$ cat src/rtl/scan_plain_serializer.sv
// Bit-serial scan-in feeder for decrypted plaintext blocks: a holding register plus a
// shift register give gap-free streaming, and a running CRC-16 covers every emitted bit.
module scan_plain_serializer #(
  parameter int          BLOCK_W  = 128,
  parameter logic [15:0] CRC_INIT = 16'hFFFF
) (
  input  logic               clk,
  input  logic               reset,
  input  logic               pt_valid,
  input  logic [BLOCK_W-1:0] plaintext,
  output logic               pt_ready,
  input  logic               shift_en,
  output logic               si_out,
  output logic               si_valid,
  output logic               blk_last,
  input  logic               crc_clr,
  output logic [15:0]        crc_out,
  output logic               busy
);

  localparam int CNT_W = $clog2(BLOCK_W);

  logic [BLOCK_W-1:0] sr;
  logic [BLOCK_W-1:0] hr;
  logic               sr_full;
  logic               hr_full;
  logic [CNT_W-1:0]   cnt;
  logic [15:0]        crc;

  logic accept;
  logic step;
  logic last_step;

  // CCITT CRC-16, one bit per call, MSB-first.
  function automatic logic [15:0] crc_step(input logic [15:0] c, input logic b);
    logic fb;
    fb = c[15] ^ b;
    return {c[14:0], 1'b0} ^ (fb ? 16'h1021 : 16'h0000);
  endfunction

  assign pt_ready  = !hr_full;
  assign busy      = sr_full | hr_full;
  assign crc_out   = crc;
  assign accept    = pt_valid && pt_ready;
  assign step      = sr_full && shift_en;
  assign last_step = step && (cnt == CNT_W'(BLOCK_W - 1));

  // Block storage: SR refills from HR first, else straight from the input on the final bit.
  always_ff @(posedge clk) begin
    if (last_step && hr_full)
      sr <= hr;
    else if (accept && (!sr_full || last_step))
      sr <= plaintext;
    else if (step)
      sr <= sr << 1;

    if (accept && sr_full && !last_step)
      hr <= plaintext;
  end

  // Control, serial output and CRC.
  always_ff @(posedge clk) begin
    if (reset) begin
      sr_full  <= 1'b0;
      hr_full  <= 1'b0;
      cnt      <= '0;
      si_out   <= 1'b0;
      si_valid <= 1'b0;
      blk_last <= 1'b0;
      crc      <= CRC_INIT;
    end else begin
      si_valid <= step;
      blk_last <= last_step;

      if (step) begin
        si_out <= sr[BLOCK_W-1];
        cnt    <= last_step ? '0 : cnt + 1'b1;
        // A clear coinciding with a bit reseeds first, then folds that bit in.
        crc    <= crc_step(crc_clr ? CRC_INIT : crc, sr[BLOCK_W-1]);
      end else if (crc_clr) begin
        crc <= CRC_INIT;
      end

      if (last_step)
        sr_full <= hr_full || accept;
      else if (accept && !sr_full)
        sr_full <= 1'b1;

      if (last_step && hr_full)
        hr_full <= 1'b0;
      else if (accept && sr_full && !last_step)
        hr_full <= 1'b1;
    end
  end

endmodule

$ cat config.mk
export PLATFORM = asap7
export DESIGN_NAME = scan_plain_serializer
export DESIGN_NICKNAME = d
export VERILOG_FILES = /design/src/rtl/scan_plain_serializer.sv
export SDC_FILE = /design/constraint.sdc
export NUM_CORES = 1
export LEC_CHECK = 0
export ABC_CLOCK_PERIOD_IN_PS = 305
export BUFFER_PORTS_ARGS = -buffer_cell BUFx4_ASAP7_75t_R
export CAP_MARGIN = 20
export CORE_MARGIN = 1
export CORE_UTILIZATION = 40
export CORNER = TC
export CTS_BUF_LIST = BUFx4_ASAP7_75t_R BUFx8_ASAP7_75t_R BUFx16f_ASAP7_75t_R
export DETAILED_ROUTE_END_ITERATION = 8
export GPL_TIMING_DRIVEN = 0
export RECOVER_POWER = 50
export SYNTH_ARGS = -nofsm -noshare
export SYNTH_HDL_FRONTEND = slang
export SYNTH_SLANG_ARGS = --single-unit
$ cat constraint.sdc
# times in ps, capacitances in fF
create_clock -name clk -period 305 [get_ports clk]
set_input_delay 61 -clock clk [delete_from_list [all_inputs] [get_ports clk]]
set_output_delay 61 -clock clk [all_outputs]
set_load 10 [all_outputs]
* Word level (Yosys, flattened, before mapping)
Index checks and enable logic that the tools add are counted. Widths: inputs -> output; s select.
Cells by class: add/sub/neg operators 1, equal/unequal tests 1, mux-type cells 9, bitwise logic cells 3, reduce and logical (&&, ||, !) cells 16
Operators by type and width (number):
- $mux 128 | 3
- $mux 16 | 2
- $xor 16x13->16 | 1
- $mux 13 | 1
- $logic_and 1x1->1 | 8
- $add 7x1->7 const B | 1
- $eq 7x7->1 const B | 1
- $mux 7 | 1
- $logic_not 1->1 | 3
- $reduce_bool 3->1 | 1
- $logic_or 1x1->1 | 2
- $mux 1 | 2
- $reduce_bool 2->1 | 1
- $reduce_or 2->1 | 1
- $or 1x1->1 | 1
- $xor 1x1->1 | 1
Word-level totals: register bits after elaboration 284, input bits 133, output and inout port bits 21, logic and storage cells 39

* Depth between registers and ports, before layout
Gate-level depths: netlist of run 1.
depth in word-level cells 6, gate-level depth with buffers 9, depth with buffers taken out 5

* Worst setup path before layout of run 1
OpenSTA, ideal clock, no wires.
path type reg2reg, start register hr_full, end register sr[105], library setup time 6.8 ps, arrival time 332.1 ps, required time 298.2 ps, path slack -33.9 ps, cell stages (with the launch flop) 10, buffers on the path 4, clock period less this slack 338.9 ps, cell sequence DFFHQNx1 > BUFx3 > AND2x2 > NAND2x1 > BUFx3 > OAI21x1 > BUFx3 > BUFx2 > OR3x1 > OA211x2
Between the ends: cells in the longest elaborated chain, start to end 5, elaborated cells on any way between the ends 7, those cells by class mux: 2; reduce/logical: 5
Ends and longest elaborated chain:
- start, declared | line 26 | logic hr_full;
- start signal, assigned | line 65 | hr_full <= 1'b0;
- start signal, assigned | line 90 | hr_full <= 1'b0;
- start signal, assigned | line 92 | hr_full <= 1'b1;
- $logic_not 1->1 | line 41 | assign pt_ready = !hr_full;
- $logic_and 1x1->1 | line 44 | assign accept = pt_valid && pt_ready;
- $logic_and 1x1->1 | line 52 | else if (accept && (!sr_full || last_step))
- $mux 128 | line 52
- $mux 128 | line 50 | if (last_step && hr_full)
- end signal, assigned | line 51 | sr <= hr;
- end signal, assigned | line 53 | sr <= plaintext;
- end signal, assigned | line 55 | sr <= sr << 1;
- end, declared | line 23 | logic [BLOCK_W-1:0] sr;
Several ways; a longest one is shown, not always the timed one. A chain may end at the register's enable or synchronous reset.

* Worst setup path after layout of run 1
start register hr_full, end register sr[44]
The elaborated chain is that of the path after synthesis.

==> flow_summary.toml, run 1 <==
[routing]
remaining_drc_errors = 0
drtIter0Drc = 320
route.detailed.wl_per_inst_um = 2.63
ant_nets = 0
postRouteWirelength_um = 4660
wirelength_m2_um = 2030
num_vias = 13935
wl_m4_um = 283
wl_m3_um = 2230
viasPerCell = 7.86
first_pass_iters = 3

[logic_synthesis]
synth_compound_area_frac = 0.338
synth_comb_area_leader = "compound AO/OA/AOI/OAI gates"
yosys.area.top_type_share = 0.444
yosysTopAreaCell = "DFFHQNx1"
avgSynthCellArea_sq_um = 0.143
synthAdderAreaFrac = 0
synth_xor_area_frac = 0.00258
synthTopCellsByCount = "284 x DFFHQNx1, 162 x NOR2x1, 149 x AO21x1"
synthSimpleGateAreaFrac = 0.153
yosysUniqueCellTypes = 25
synthFlopType = "DFFHQNx1"
synth_area_leaders = "DFFHQNx1 44%, OA211x2 8.1%, AOI22x1 7.7%"
ys_seq_area_frac = 0.444
syn_nets = 1438
yosysMostFrequentCell = "DFFHQNx1"
async_flop_share = 0
yosys_warnings = 1
syn_area_sq_um = 186
synthCells = 1305
yosys_register_bits = 284

[timing]
drv_slew = 0
skew_ps = 9.02
setup_tns_ps = -60.3
timing.final.crit_share = 1.01
layout_setup_ws_ps = -4.36
min_period_ps = 309
setup_viol = 31
worstMarginPinSlew_ps = 68.1
hold_viol = 0
max_freq_mhz = 3230
rsz0062_at_grt = "true"
maxSlewHeadroom = 0.787
whs_ps = 2.56

[worst_setup_path]
startpoint = "hr_full$_SDFFE_PP0P_"
worstSetupPathType = "reg2reg"
endpoint = "sr[44]$_DFFE_PP_"
rr_startpoint = "hr_full$_SDFFE_PP0P_"
startpoint_type = "flip-flop"
endpoint_kind = "flip-flop"
critPathRequiredTime_ps = 383
rr_worst_depth = 9
worst-endpoint-arrival_ps = 387
rr_endpoint = "sr[44]$_DFFE_PP_"
rrSetupSlack_ps = -4
cp_max_fo = 10

[cells_and_area]
antenna_cells = 0
stdcell_area_sq_um = 232
area_delta_synth_final_pct = 24.5
nets = 1736
final_layout_size_suffix_gt1_frac = 0.369

[power]
internal-power_uw = 2830
leakagePower_uw = 0.210
pwr-share-clk = 0.212
switching_share = 0.300
ir_drop_mv = 8.61
p_comb_frac = 0.290
power_frac_seq = 0.498
p_switching_uw = 1210
pwr_density_cell_mw_per_mm2 = 17400

[floorplanning]
fp.dieH_um = 23.6
core_area_sq_um = 460
die_w_um = 23.6
die-area_sq_um = 556
initial_utilization = 0.406
io_pins = 154
row_count = 79

[clocking]
clk_path_buf_depth = 3
htree_levels = 1
clk_latency_ps = 91
root_buffer = "BUFx8"
cts_tree = "built"
clk_pin_slew_ps = 17
cts_made_buffers = 18
numClockSinks = 284

[worst_hold_path]
holdCritPathClass = "in2reg"
hold_start = "plaintext[102]"
hold_depth = 2

[placed_design]
dpl-instance-area_sq_um = 208
io_buffers = 150
place_congestion = 0.546
place_hpwl_um = 3120

[grt]
grt_util_all_layers = 0.0959
grt_max_degree = 24
grt_pass1_wl_um = 6960
overflow = 0
grt_pass1_vias = 12822

[status]
violations = "negative setup slack"
outcome = "finished, violations left"

[run]
drv_cap = 0
## how the worst min path moves through the flow
stage / endpoint / slack (ps)
after floorplan: cnt[3]$_SDFFE_PP0P_ / 64
after global placement: cnt[3]$_SDFFE_PP0P_ / 66
after detailed placement: cnt[3]$_SDFFE_PP0P_ / 67
after CTS: hr[48]$_DFFE_PP_ / 0.03
after global routing: hr[66]$_DFFE_PP_ / -0.09
final: hr[102]$_DFFE_PP_ / 3
## cell families after synthesis
kind of cell | count (synthesis)
AOI/OAI and AO/OA | 540
and+or+nand+nor | 324
DFF | 284
buffers and inverters | 154
xor gates and xnor gates | 3
## sequential cells by signal, indices dropped and copies added (netlist names)
signal and count:
blk_last 1, cnt 7, crc_out 16, hr 128, hr_full 1, si_out 1
si_valid 1, sr 128, sr_full 1
## power by group through the flow
| stage | registers, uW | clock network, uW | logic [uW] |
|---|---|---|---|
| 2_1_floorplan | 2010 | 0 | 962 |
| 3_3_place_gp | 2050 | 0 | 1090 |
| 3_5_place_dp | 2050 | 0 | 1090 |
| 4_1_cts | 2010 | 864 | 1130 |
| 5_1_grt | 2040 | 896 | 1230 |
| 6_report | 2010 | 857 | 1170 |
## cell usage in the layout, fill, tap and decap left out
master | Yosys | routed
OR2x2 | 1 | 1
BUFx6f | 4 | 37
BUFx3 | 29 | 31
AND2x2 | 6 | 5
AO222x2 | 1 | 1
NAND2x2 | 0 | 2
INVx13 | 0 | 1
NAND2x1 | 19 | 17
BUFx8 | 0 | 5
AOI22x1 | 99 | 99
BUFx16f | 0 | 16
AO21x1 | 149 | 149
AND2x4 | 0 | 1
INVx6 | 0 | 1
INVx3 | 0 | 3
OAI21x1 | 102 | 102
OR4x1 | 4 | 4
INVx2 | 1 | 5
BUFx12f | 1 | 30
OR3x2 | 0 | 1
OR3x1 | 111 | 110
NOR2x1 | 162 | 153
OA211x2 | 130 | 130
BUFx4 | 0 | 152
BUFx4f | 6 | 20
AO32x1 | 27 | 27
DFFHQNx2 | 0 | 1
INVx1 | 28 | 28
BUFx10 | 0 | 1
BUFx2 | 85 | 134
AOI211x1 | 27 | 27
OR2x6 | 1 | 1
DFFHQNx1 | 284 | 283
XOR2x2 | 3 | 3
OA21x2 | 5 | 5
AND3x1 | 20 | 20
NOR2x2 | 0 | 9
## timing repair
item,CTS,global route
hold endpoints to repair,72,40
setup endpoints to repair,251,244
gates resized for setup,67,126
gates cloned,0,13
hold buffers,67,36
pin swaps,3,5
setup buffers,8,5
## critical path, stage by stage, from the launching register on
cell and delay (ps):
DFFHQNx2 63, BUFx6f 26, AND2x4 21, NAND2x2 12, BUFx6f 24, OAI21x1 16, BUFx10 33, BUFx12f 27
OR3x1 29, OA211x2 37
## metal layers
| layer | share of wire | GRT usage |
|---|---|---|
| M4 | 0.061 | 0.0200 |
| M7 | 0 | 0 |
| M3 | 0.48 | 0.188 |
| M5 | 0.027 | 0.0175 |
| M2 | 0.44 | 0.242 |
| M6 | 0 | 0 |
## cell type report
class	instances	area (sq um)
clock inverter	9	0.787
fill	2321	227
tap	158	4.61
multi-input combinational	867	92.8
inverter	29	1.28
clock buffer	23	6.21
buffer	124	17.6
sequential	284	82.8
timing repair buffer	279	26.0
## per-stage QoR
stage | util | worst slack [ps] | total power, uW | instances
after floorplan | - | -5.78 | 2970 | 1305
after global placement | 0.453 | -29.1 | 3130 | 1613
after detailed placement | 0.453 | -30.8 | 3140 | 1613
after CTS | 0.484 | -6.36 | 4010 | 1720
after global routing | 0.505 | -11.1 | 4170 | 1773
final | 0.505 | -4.36 | 4040 | 1773
(Power assumes the default switching activity.)
==> inputs of run 2 (changes only) <==
--- a/config.mk
+++ b/config.mk
@@ -8,6 +8,7 @@
 export ABC_CLOCK_PERIOD_IN_PS = 305
 export BUFFER_PORTS_ARGS = -buffer_cell BUFx4_ASAP7_75t_R
 export CAP_MARGIN = 20
+export CORE_ASPECT_RATIO = 1.5
 export CORE_MARGIN = 1
 export CORE_UTILIZATION = 40
 export CORNER = TC
@@ -15,6 +16,7 @@
 export DETAILED_ROUTE_END_ITERATION = 8
 export GPL_TIMING_DRIVEN = 0
 export RECOVER_POWER = 50
+export SKIP_LAST_GASP = 1
 export SYNTH_ARGS = -nofsm -noshare
 export SYNTH_HDL_FRONTEND = slang
 export SYNTH_SLANG_ARGS = --single-unit
==> flow_summary.toml, run 2 (same netlist as run 1, synthesis figures left out) <==
[grt]
grt_util_all_layers = 0.0961
overflow = 0
grt_max_degree = 25
grt_pass1_wl_um = 6890
grt_pass1_vias = 12624

[clocking]
htree_levels = 1
root_buffer = "BUFx8"
clk_path_buf_depth = 3
clk_pin_slew_ps = 19
numClockSinks = 284
cts_tree = "built"
clk_latency_ps = 86
cts_made_buffers = 17

[floorplanning]
initial_utilization = 0.406
die_w_um = 19.6
row_count = 97
io_pins = 154
die-area_sq_um = 558
fp.dieH_um = 28.4
core_area_sq_um = 460

[placed_design]
io_buffers = 150
place_hpwl_um = 3170
dp_slack_ps = -31.7
place_congestion = 0.552

[timing]
min_period_ps = 307
layout_setup_ws_ps = -2.46
rsz0062_at_grt = "true"
drv_slew = 0
maxSlewHeadroom = 0.782
timing.final.crit_share = 1.01
skew_ps = 8.54
hold_viol = 0
whs_ps = 4.24
max_freq_mhz = 3250
setup_viol = 9
worstMarginPinSlew_ps = 69.8

[worst_setup_path]
cp_max_fo = 10
crit_buf_inv = 4
critPathRequiredTime_ps = 380
worst-endpoint-arrival_ps = 383
cpMostUsedCell = "BUFx3"
endpoint_kind = "flip-flop"
crit_family = "buffers and inverters"
crit_chain = "BUFx3 -> INVx2 -> AO21x1 -> BUFx3 -> BUFx3 -> OAI21x1 -> OR3x1 -> OA211x2"
startpoint_type = "flip-flop"
rr_startpoint = "sr_full$_SDFFE_PP0P_"
rrSetupSlack_ps = -2
cpPeakStageDelay_ps = 49
startpoint = "sr_full$_SDFFE_PP0P_"
rr_worst_depth = 8
worstSetupPathType = "reg2reg"
rr_endpoint = "sr[36]$_DFFE_PP_"
cpMaxStageDelayCell = "DFFHQNx1"

[worst_hold_path]
hold_depth = 2
hold_start = "plaintext[20]"
hold_end = "hr[20]$_DFFE_PP_"
holdCritPathClass = "in2reg"

[cells_and_area]
area_delta_synth_final_pct = 22.0
fillCellCount = 2319
layout_common_cells = "283 x DFFHQNx1, 149 x AO21x1, 149 x BUFx4, 146 x NOR2x1, 130 x OA211x2"
antenna_cells = 0
final_layout_size_suffix_gt1_frac = 0.346
nets = 1673
layout_commonest_cell = "DFFHQNx1"

[status]
outcome = "finished, violations left"
violations = "negative setup slack"

[routing]
remaining_drc_errors = 0
route.detailed.wl_per_inst_um = 2.64
viasPerCell = 7.78
postRouteWirelength_um = 4600
num_vias = 13572
first_pass_iters = 4
drtIter0Drc = 215
ant_nets = 0

[run]
drv_cap = 0

[power]
leakagePower_uw = 0.202
pwr_density_cell_mw_per_mm2 = 17400
ir_drop_mv = 7.01
## run 2: area by class of cell
cell class,count,area (sq um),area share
plain buffers,124,16.0,0.0702
clock buffers,20,5.47,0.0240
clock inverters,9,0.919,0.00404
inverters,29,1.28,0.00564
multi-input cells,867,93.2,0.410
flip-flops and latches,284,82.8,0.364
well taps,194,5.66,0.0249
repair buffers,217,22.1,0.0971
## run 2: how the worst max path moves through the flow
stage / slack [ps] / depth (start not counted) / end
final: -2 / 8 / sr[36]$_DFFE_PP_
after global routing: -10 / 8 / sr[28]$_DFFE_PP_
after CTS: -4 / 8 / sr[62]$_DFFE_PP_
after detailed placement: -32 / 8 / sr[72]$_DFFE_PP_
after global placement: -34 / 8 / sr[77]$_DFFE_PP_
after floorplan: -6 / 9 / sr[111]$_DFFE_PP_
## run 2: power by group
group / leakage [uW] / internal, uW / switching (uW)
clock: 0.00921 / 389 / 402
sequential: 0.0648 / 1650 / 366
combinational: 0.128 / 724 / 430
## run 2: metrics by stage
stage / total power (uW) / std cells / utilization / setup TNS (ps) / cell area (sq um)
finish: 3960 / 1744 / 0.495 / -9.34 / 227
global route: 4080 / 1744 / 0.495 / -1302 / 227
CTS: 3930 / 1698 / 0.477 / -237 / 219
detailed placement: 3150 / 1649 / 0.456 / -4738 / 209
global placement: 3140 / 1649 / 0.456 / -4449 / 209
floorplan: 2970 / 1305 / - / -443 / 188
## run 2: what timing repair did
item                                    in CTS  in global routing
gates resized for setup                     76                 82
endpoints found under the setup margin     249                244
setup buffers                                8                  7
gates cloned                                 0                 11
hold buffers                                12                 29
hold endpoints to repair                    12                 29
pin swaps                                    2                  5
## run 2: metal layers
| layer | track usage | vias to the layer above | routed length [um] |
|---|---|---|---|
| M6 | 0 | 0 | 0 |
| M7 | 0 | - | 0 |
| M4 | 0.0238 | 85 | 380 |
| M5 | 0.0193 | 0 | 117 |
| M2 | 0.219 | 7606 | 1790 |
| M1 | - | 5231 | - |
| M3 | 0.204 | 650 | 2310 |
==> inputs of run 3 (changes only) <==
--- a/config.mk
+++ b/config.mk
@@ -16,6 +16,7 @@
 export DETAILED_ROUTE_END_ITERATION = 8
 export GPL_TIMING_DRIVEN = 0
 export RECOVER_POWER = 50
+export REMOVE_ABC_BUFFERS = 1
 export SKIP_LAST_GASP = 1
 export SYNTH_ARGS = -nofsm -noshare
 export SYNTH_HDL_FRONTEND = slang
==> flow_summary.toml, run 3 (same netlist as run 1, synthesis figures left out) <==
[clocking]
clk_pin_slew_ps = 20
clk_latency_ps = 87
root_buffer = "BUFx8"
cts_made_buffers = 17
clk_path_buf_depth = 3
numClockSinks = 284
htree_levels = 1
cts_tree = "built"

[cells_and_area]
area_delta_synth_final_pct = 37.1
antenna_cells = 0
layout_common_cells = "282 x DFFHQNx1, 152 x BUFx4, 148 x AO21x1, 130 x OA211x2, 115 x BUFx2"
fillCellCount = 2145
layout_commonest_cell = "DFFHQNx1"
final_layout_size_suffix_gt1_frac = 0.423
nets = 1802
fin_util = 0.556

[worst_setup_path]
crit_chain = "OR4x1 -> OR3x2 -> BUFx6f -> NOR2x2 -> BUFx12f -> BUFx12f -> BUFx12f -> BUFx12f -> BUFx12f -> AOI22x1 -> OA211x2"
worst-endpoint-arrival_ps = 419
cpMostUsedCell = "BUFx12f"
rr_startpoint = "cnt[2]$_SDFFE_PP0P_"
rr_worst_depth = 11
endpoint_kind = "flip-flop"
startpoint_type = "flip-flop"
cp_max_fo = 7
rr_endpoint = "sr[45]$_DFFE_PP_"
rrSetupSlack_ps = -38
critPathRequiredTime_ps = 380
worstSetupPathType = "reg2reg"
cpMaxStageDelayCell = "DFFHQNx1"
cpPeakStageDelay_ps = 54

[routing]
wl_m3_um = 2440
wl_m4_um = 397
route.detailed.wl_per_inst_um = 2.57
num_vias = 14387
remaining_drc_errors = 0
postRouteWirelength_um = 4810
first_pass_iters = 5
drtIter0Drc = 341
wirelength_m2_um = 1860
viasPerCell = 7.69
ant_nets = 0

[placed_design]
place_hpwl_um = 2670
io_buffers = 153
place_congestion = 0.511

[timing]
timing.final.crit_share = 1.13
skew_ps = 8.85
hold_viol = 0
setup_tns_ps = -5196
maxSlewHeadroom = 0.549
max_freq_mhz = 2910
layout_setup_ws_ps = -38.5
worstMarginPinSlew_ps = 144
drv_slew = 0
rsz0062_at_grt = "true"
min_period_ps = 343
setup_viol = 243

[grt]
grt_pass1_wl_um = 7200
grt_pass1_vias = 13197
grt_max_degree = 31
grt_util_all_layers = 0.0997
overflow = 0

[power]
leakagePower_uw = 0.261
pwr_density_cell_mw_per_mm2 = 16100
ir_drop_mv = 4.90

[floorplanning]
core_area_sq_um = 460
io_pins = 154
die_w_um = 19.6
die-area_sq_um = 558
fp.dieH_um = 28.4
initial_utilization = 0.406
row_count = 97

[run]
drv_cap = 0

[worst_hold_path]
holdCritPathClass = "in2reg"
hold_start = "plaintext[1]"
hold_end = "hr[1]$_DFFE_PP_"
hold_depth = 2

[status]
outcome = "finished, violations left"
violations = "negative setup slack"
## run 3: how the worst max path moves through the flow
| stage | slack, ps | to | startpoint | cells after the start |
|---|---|---|---|---|
| after floorplan | -728 | sr[110]$_DFFE_PP_ | cnt[1]$_SDFFE_PP0P_ | 5 |
| after global placement | -990 | sr[33]$_DFFE_PP_ | shift_en | 6 |
| after detailed placement | -208 | sr[11]$_DFFE_PP_ | hr_full$_SDFFE_PP0P_ | 8 |
| after CTS | -37 | sr[46]$_DFFE_PP_ | cnt[0]$_SDFFE_PP0P_ | 12 |
| after global routing | -45 | sr[44]$_DFFE_PP_ | cnt[2]$_SDFFE_PP0P_ | 11 |
| final | -38 | sr[45]$_DFFE_PP_ | cnt[2]$_SDFFE_PP0P_ | 11 |
## run 3: repair_timing
item	in CTS	in global routing
endpoints found under the setup margin	262	255
gates resized for setup	151	104
hold buffers	68	43
setup buffers	84	25
pin swaps	41	32
gates cloned	37	14
hold endpoints to repair	68	45
## run 3: layout make-up
| cell class | instances | area (sq um) | area share |
|---|---|---|---|
| inverter | 29 | 1.33 | 0.00519 |
| clock buffer | 21 | 5.72 | 0.0224 |
| timing repair buffer | 467 | 63.2 | 0.247 |
| multi-input combinational | 870 | 96.0 | 0.375 |
| tap | 194 | 5.66 | 0.0221 |
| sequential | 284 | 82.8 | 0.324 |
| clock inverter | 7 | 0.904 | 0.00354 |
## run 3: stage by stage
step           total power (uW)  setup slack, ps  instances  hold slack, ps  cell area, sq um
2_1_floorplan              2970             -728       1180            58.2               176
4_1_cts                    4080            -36.6       1794          0.0300               243
3_5_place_dp               3150             -208       1579            67.1               210
5_1_grt                    4240            -44.9       1872          0.0181               256
3_3_place_gp               3150             -990       1527            66.6               197
6_report                   4120            -38.5       1872            3.45               256
## run 3: layer usage
metal | up-vias | global-route usage | part of all wire
M1 | 5493 | - | -
M2 | 8098 | 0.229 | 0.39
M3 | 711 | 0.211 | 0.51
M4 | 85 | 0.0209 | 0.083
M5 | 0 | 0.0217 | 0.025
M6 | 0 | 0 | 0
M7 | - | 0 | 0
## run 3: where the power goes
part	total (uW)	switching, uW	internal (uW)
combinational	1270	455	817
clock	818	411	407
sequential	2030	380	1650
## run 3: worst max-delay path, delay by kind of cell, from the launching register on
| family | cells | cell delay [ps] |
|---|---|---|
| compound gates | 2 | 48 |
| flops | 1 | 54 |
| simple gates | 3 | 105 |
| buf+inv | 6 | 116 |
